<file path="src/rtl/det_window_counter.sv">
// rtl/det_window_counter.sv - counts detect pulses per fixed window and queues per-window counts in a report FIFO
// Optional feature: define DWC_TIMESTAMP_EN to add a window index (idx_o) stored with each report.
module det_window_counter #(
  parameter int WINDOW_LEN = 64,
  parameter int CNT_W      = 8,
  parameter int FIFO_DEPTH = 4
`ifdef DWC_TIMESTAMP_EN
  ,
  parameter int IDX_W      = 16
`endif
) (
  input  logic                               clk,
  input  logic                               reset,
  input  logic                               det_i,
  input  logic                               en_i,
  output logic [CNT_W-1:0]                   cnt_o,
  output logic                               cnt_valid_o,
  input  logic                               cnt_ready_i,
  output logic [$clog2(FIFO_DEPTH+1)-1:0]    level_o,
`ifdef DWC_TIMESTAMP_EN
  output logic [IDX_W-1:0]                   idx_o,
`endif
  output logic                               drop_o
);

  localparam int WIN_W = $clog2(WINDOW_LEN);
  localparam int AW    = $clog2(FIFO_DEPTH);
  localparam int PW    = AW + 1;
  localparam int LW    = $clog2(FIFO_DEPTH + 1);

  typedef enum logic {
    IDLE,
    RUN
  } state_t;

  state_t           state;
  logic [WIN_W-1:0] win_cnt;
  logic [CNT_W-1:0] det_cnt;
  logic [CNT_W-1:0] det_next;
  logic             win_end;

  logic [PW-1:0]    wr_ptr;
  logic [PW-1:0]    rd_ptr;
  logic [PW-1:0]    level;
  logic             fifo_empty;
  logic             fifo_full;
  logic             push_ok;
  logic             pop;
  logic [CNT_W-1:0] cnt_mem [FIFO_DEPTH];

`ifdef DWC_TIMESTAMP_EN
  logic [IDX_W-1:0] idx_cnt;
  logic [IDX_W-1:0] idx_mem [FIFO_DEPTH];
`endif

  // Saturating count including this cycle's pulse; also the report value at window end.
  assign det_next = (det_i && (det_cnt != {CNT_W{1'b1}})) ? det_cnt + CNT_W'(1) : det_cnt;

  // The first enabled cycle out of IDLE is window cycle 0 (win_cnt is 0 there), so it never ends a window.
  assign win_end = en_i && (state == RUN) && (win_cnt == WIN_W'(WINDOW_LEN - 1));

  assign level      = wr_ptr - rd_ptr;
  assign fifo_empty = (wr_ptr == rd_ptr);
  assign fifo_full  = (level == PW'(FIFO_DEPTH));
  assign pop        = !fifo_empty && cnt_ready_i;
  // A full FIFO still takes the report if the head leaves in the same cycle.
  assign push_ok    = win_end && (!fifo_full || pop);

  // Window FSM: dropping en_i abandons the partial window without reporting it.
  always_ff @(posedge clk) begin
    if (reset) begin
      state   <= IDLE;
      win_cnt <= '0;
      det_cnt <= '0;
    end else if (!en_i) begin
      state   <= IDLE;
      win_cnt <= '0;
      det_cnt <= '0;
    end else if (win_end) begin
      state   <= RUN;
      win_cnt <= '0;
      det_cnt <= '0;
    end else begin
      state   <= RUN;
      win_cnt <= win_cnt + WIN_W'(1);
      det_cnt <= det_next;
    end
  end

  // FIFO pointers and the sticky loss flag; the extra pointer bit separates full from empty.
  always_ff @(posedge clk) begin
    if (reset) begin
      wr_ptr <= '0;
      rd_ptr <= '0;
      drop_o <= 1'b0;
    end else begin
      if (push_ok) wr_ptr <= wr_ptr + PW'(1);
      if (pop)     rd_ptr <= rd_ptr + PW'(1);
      if (win_end && !push_ok) drop_o <= 1'b1;
    end
  end

  // Report storage; contents need no reset since the outputs are masked while empty.
  always_ff @(posedge clk) begin
    if (!reset && push_ok) begin
      cnt_mem[wr_ptr[AW-1:0]] <= det_next;
`ifdef DWC_TIMESTAMP_EN
      idx_mem[wr_ptr[AW-1:0]] <= idx_cnt;
`endif
    end
  end

`ifdef DWC_TIMESTAMP_EN
  // Window index advances on every window end, dropped or not, so gaps expose loss.
  always_ff @(posedge clk) begin
    if (reset) begin
      idx_cnt <= '0;
    end else if (win_end) begin
      idx_cnt <= idx_cnt + IDX_W'(1);
    end
  end

  assign idx_o = fifo_empty ? '0 : idx_mem[rd_ptr[AW-1:0]];
`endif

  assign cnt_o       = fifo_empty ? '0 : cnt_mem[rd_ptr[AW-1:0]];
  assign cnt_valid_o = !fifo_empty;
  assign level_o     = LW'(level);

endmodule

</file>
<file path="config.mk">
export PLATFORM = ihp-sg13g2
export DESIGN_NAME = det_window_counter
export DESIGN_NICKNAME = d
export VERILOG_FILES = /design/src/rtl/det_window_counter.sv
export SDC_FILE = /design/constraint.sdc
export NUM_CORES = 1
export LEC_CHECK = 0
export BUFFER_PORTS_ARGS = -buffer_cell sg13g2_buf_2
export CORE_MARGIN = 24
export CORE_UTILIZATION = 45
export CTS_BUF_LIST = sg13g2_buf_8
export DETAILED_ROUTE_END_ITERATION = 8
export GPL_TIMING_DRIVEN = 0
export PLACE_DENSITY_LB_ADDON = 0.2
export SLEW_MARGIN = 40
export SYNTH_ARGS = -nofsm -noshare
export SYNTH_HDL_FRONTEND = slang
export SYNTH_SLANG_ARGS = --single-unit
export TNS_END_PERCENT = 5
</file>
<file path="constraint.sdc">
create_clock -name clk -period 2.9 [get_ports clk]
set_input_delay 0.58 -clock clk [delete_from_list [all_inputs] [get_ports clk]]
set_output_delay 0.58 -clock clk [all_outputs]
set_load 0.02 [all_outputs]
</file>
# Word level (Yosys, flattened, before mapping)

Memories as Yosys holds them, arrays and structs flattened. A register that Yosys moved wholly into a read port is not among the register bits.
Cells that the tools add are included.

Equal/unequal tests: 4
Multiplexer cells: 7
Reductions and logical operators: 13
Add/sub/neg operators: 5
Shifts and indexed selects: 0
Bitwise gates (word level): 1
Multipliers: 0
Div/mod/pow operators: 0
Magnitude comparators: 0

Operators with widths:

| kind                                          | count |
|---|---|
| two-way mux 8 bit                             | 2 |
| adder 8 x 1 -> 8 bit (second input constant)  | 1 |
| inequality test 8 bit (second input constant) | 1 |
| logical AND 1 bit                             | 7 |
| adder 3 x 1 -> 3 bit (second input constant)  | 2 |
| adder 6 x 1 -> 6 bit (second input constant)  | 1 |
| equality test 6 bit (second input constant)   | 1 |
| zero test 1 bit                               | 4 |
| two-way mux 2 bit                             | 2 |
| equality test 3 bit                           | 1 |
| equality test 3 bit (second input constant)   | 1 |
| two-way mux 1 bit                             | 3 |
| OR reduction 3 bit                            | 1 |
| subtractor 3 bit                              | 1 |
| logical OR 1 bit                              | 1 |
| NOT 1 bit                                     | 1 |

Bits in writable memories: 32
Output and inout bits: 13
Register bits: 22
Latch bits: 0
Memories kept: 1
ROM bits: 0

Memories:

| name    | words | bits a word | rd ports | clocked after Yosys merged registers in | write ports | line | text |
|---|---|---|---|---|---|---|---|
| cnt_mem | 4     | 8           | 1        | 1                                       | 1           | 49   | `logic [CNT_W-1:0] cnt_mem [FIFO_DEPTH];` |

# Depth between registers and ports, before layout

Depth in word-level cells: 8
Gate-level depth with buffers: 6

# Least setup slack after synthesis

No wires, ideal clock.

Kind: in2reg
Start point: input en_i
End point: memory cnt_mem[0][2]
Stages on the path: 5
Setup time: 122 ps
Setup slack: 1295 ps
Arrival time: 1482 ps
Required time: 2778 ps
Cells stage by stage: nand4_1 -> or2_1 -> buf_4 -> nor4_2 -> mux2_1

Longest elaborated chain between the ends: 6

Ends and longest elaborated chain:

| what                                    | line | text |
|---|---|---|
| from (decl)                             | 15   | `input logic en_i,` |
| logical AND 1 bit (2 in a row)          | 60   | `assign win_end = en_i && (state == RUN) && (win_cnt == WIN_W'(WINDOW_LEN - 1));` |
| logical AND 1 bit                       | 67   | `assign push_ok = win_end && (!fifo_full \|\| pop);` |
| logical AND 1 bit                       | 105  | `if (!reset && push_ok) begin` |
| two-way mux 1 bit                       | 105  |  |
| two-way mux 1 bit (implied by the code) | 106  | `cnt_mem[wr_ptr[AW-1:0]] <= det_next;` |
| to (decl)                               | 49   |  |

Every way passes these cells.

# Worst setup path in the final report

Start point: register wr_ptr[0]
End point: output cnt_o[6]

Longest elaborated chain between the ends: 2

Ends and longest elaborated chain:

| what                   | line | text |
|---|---|---|
| from (decl)            | 42   | `logic [PW-1:0] wr_ptr;` |
| from (signal assigned) | 97   | `if (push_ok) wr_ptr <= wr_ptr + PW'(1);` |
| equality test 3 bit    | 63   | `assign fifo_empty = (wr_ptr == rd_ptr);` |
| two-way mux 8 bit      | 126  | `assign cnt_o = fifo_empty ? '0 : cnt_mem[rd_ptr[AW-1:0]];` |
| to (decl)              | 16   | `output logic [CNT_W-1:0] cnt_o,` |

Every way passes these cells.

==> results by group <==
Timing
  – Setup TNS Final: 0 ns
  – Max-fanout violation count: 0
  – Final hold viol count: 0
  – Worst Tran Pin Value: 0.626 ns
  – RSZ-0062 raised after global routing: false
  – WHS: 0.284 ns
  – Final setup viols: 0
  – Max-slew violations: 0
  – Final worst-path cycle share: 66.4%
  – Highest clock rate: 0.519 GHz
  – Min Clock Period, post-route: 1.93 ns
  – Max-slew headroom: 75.0%
  – Clk_skew: 0.00277 ns

Die
  – Core area: 10200 µm²
  – Row Count: 26
  – Initial Util: 47.9%
  – Die height: 152 µm
  – Die Span X: 152 µm
  – Total I/O pin count: 18
  – Die ar.: 23200 µm²
  – N_taps: 0

Hold path
  – Min-delay worst type: reg2reg

Final layout
  – P&R area growth vs syn: 16.3%
  – Final Net Count: 310
  – Filler cells: 536
  – Final std cells w/o fill: 303
  – Fin util: 55.8%
  – Area of the multi-input gates: 2080 µm²
  – Share of cells above drive strength 1: 11.2%
  – ANT cells: 0
  – Register area: 2740 µm²

Yosys
  – Synthesized area per cell: 22.6 µm²
  – Most frequent cell after synthesis: dfrbpq_1
  – Cell variety after synth: 28
  – Area leader, netlist: dfrbpq_1
  – Synthesized area: 4910 µm²
  – Synthesis warning total: 1
  – Synth area leaders: dfrbpq_1 (56%), mux2_1 (14%), mux4_1 (6.2%)
  – Post-synth top area share: 55.9%
  – Main synth FF type: dfrbpq_1
  – Synth Instances: 217
  – Synth Register Bits: 56
  – Synth top cells by count: dfrbpq_1 (56), mux2_1 (38), nor2_1 (16), a21oi_1 (11)
  – Sequential-to-total area share from yosys stat: 55.9%

Global routing
  – First-pass GRT wire length: 11.8 mm
  – Largest net degree at the start of global routing: 9
  – Initial antenna violation count: 0
  – Overall overflow remaining after global route: 0
  – Vias in the first global route: 1860
  – Tot GR Track Use: 4.52%

CTS
  – Clock Latency Late Sink: 0.17 ns
  – Clock root cell: buf_8
  – H-tree Lvls: 3
  – CTS hold repair buffers: 0
  – Clock buffer depth: 2
  – Resize count post-CTS: 0
  – TritonCTS clock tree: built
  – # Post-CTS Setup Buffers: 0
  – CTS sink cnt: 56
  – CTS buffer count: 9
  – CTS clock-pin slew for the worst setup and hold paths: 0.03 ns

Drt
  – Routed vias/inst: 5.49
  – Final WL: 7.21 mm
  – Post-route ant nets: 0
  – Routed len/inst: 23.8 µm
  – DRC violations left: 0
  – Via count: 1662
  – Initial DRC count: 61
  – Pre-antenna DRT Iters: 4

Run status
  – Outcome: complete, no violations

Power
  – VDD IR max: 1920 µV
  – Cell area power density: 258 nW/µm²
  – Power, Total: 1.47 mW
  – Leak: 311 nW

Placement
  – Placed insts: 294
  – GPL Wtd Cong: 0.486
  – Post-detail-place hpwl: 5.40 mm
  – IO buf count: 17

Critical path
  – Required @ worst endpoint: 2.32 ns
  – CP Launch Type: register
  – WS Path Type: reg2out
  – CP Max Fanout: 8
  – CP Capture Type: primary output
  – Arrival @ worst endpoint: 1.35 ns

Run
  – Max cap viols: 0
area by class of cell:
class / count / share of cell area [%]
plain buffers: 7 / 1.14
clock buffers: 9 / 3.72
inverters: 2 / 0.191
multi-input cells: 151 / 36.4
flip-flops and latches: 56 / 48.1
tie cells: 56 / 7.12
repair buffers: 22 / 3.34
path summary, 6_finish.rpt:
path	cells past startpoint	slack [ns]	startpoint	end
worst max register to register	7	1.20	win_cnt[0]	cnt_mem[2][3]
worst min-delay path	2	0.28	drop_o	drop_o
worst max-delay path	6	0.97	wr_ptr[0]	cnt_o[6]
worst min register to register	2	0.28	drop_o	drop_o
cells by family (layout without fill, tap and decap cells):
group           after synthesis  after routing  synth area share [%]
buf+inv                       9             40                  1.55
xor+xnor                     11             11                  3.25
flops                        56             56                  55.9
mux                          46             46                  20.3
simple gates                 79             79                  16.0
other cells                   1             56                 0.148
compound gates               15             15                  2.85
power by group:
group / internal [mW] / switching, mW
combinational: 0.00398 / 0.0168
clock: 0.228 / 0.171
sequential: 1.05 / 0.00186
sequential cells by signal, summed over array words and instances, names as in the netlist, named ones only:
| name | count |
|---|---|
| wr_ptr | 3 |
| drop_o | 1 |
| det_cnt | 8 |
| rd_ptr | 3 |
| win_cnt | 6 |
| state | 1 |
| cnt_mem | 32 |
critical path, stage by stage, from the launching register on:
cell	delay, ns
dfrbpq_1	0.26
xor2_1	0.20
nand3b_1	0.13
buf_1	0.13
buf_1	0.21
and2_1	0.13
buf_2	0.10
cell usage in the layout, fill, tap and decap left out, types with 2 or more instances in the layout:
master,count
a21oi_1,11
tiehi,56
nor2_1,16
mux2_1,38
or2_1,2
and4_1,3
buf_8,9
nor3_2,2
nand3_1,3
nor2b_1,10
inv_1,2
o21ai_1,3
xnor2_1,5
and3_1,8
nand4_1,3
nand2b_1,4
nor3_1,2
buf_2,17
buf_4,2
dfrbpq_1,56
nand2_1,10
xor2_1,6
nor4_2,3
and2_1,10
buf_1,10
mux4_1,8
per-stage QoR:
| stage | cell area [µm²] | worst slack (ns) |
|---|---|---|
| after CTS | 5710 | 0.925 |
| after floorplan | 5310 | 1.30 |
| after global routing | 5710 | 0.804 |
| final | 5710 | 0.974 |
| after global placement | 5460 | 0.986 |
| after detailed placement | 5500 | 0.874 |
layer usage:
layer	track usage (%)	wire length, µm	vias up
Metal1	-	-	946
Metal3	7.61	3290	10
Metal2	10.8	3810	706
Metal4	0	118	0
Metal5	0	0	-
Note: power is estimated with default switching activity, not from simulation.
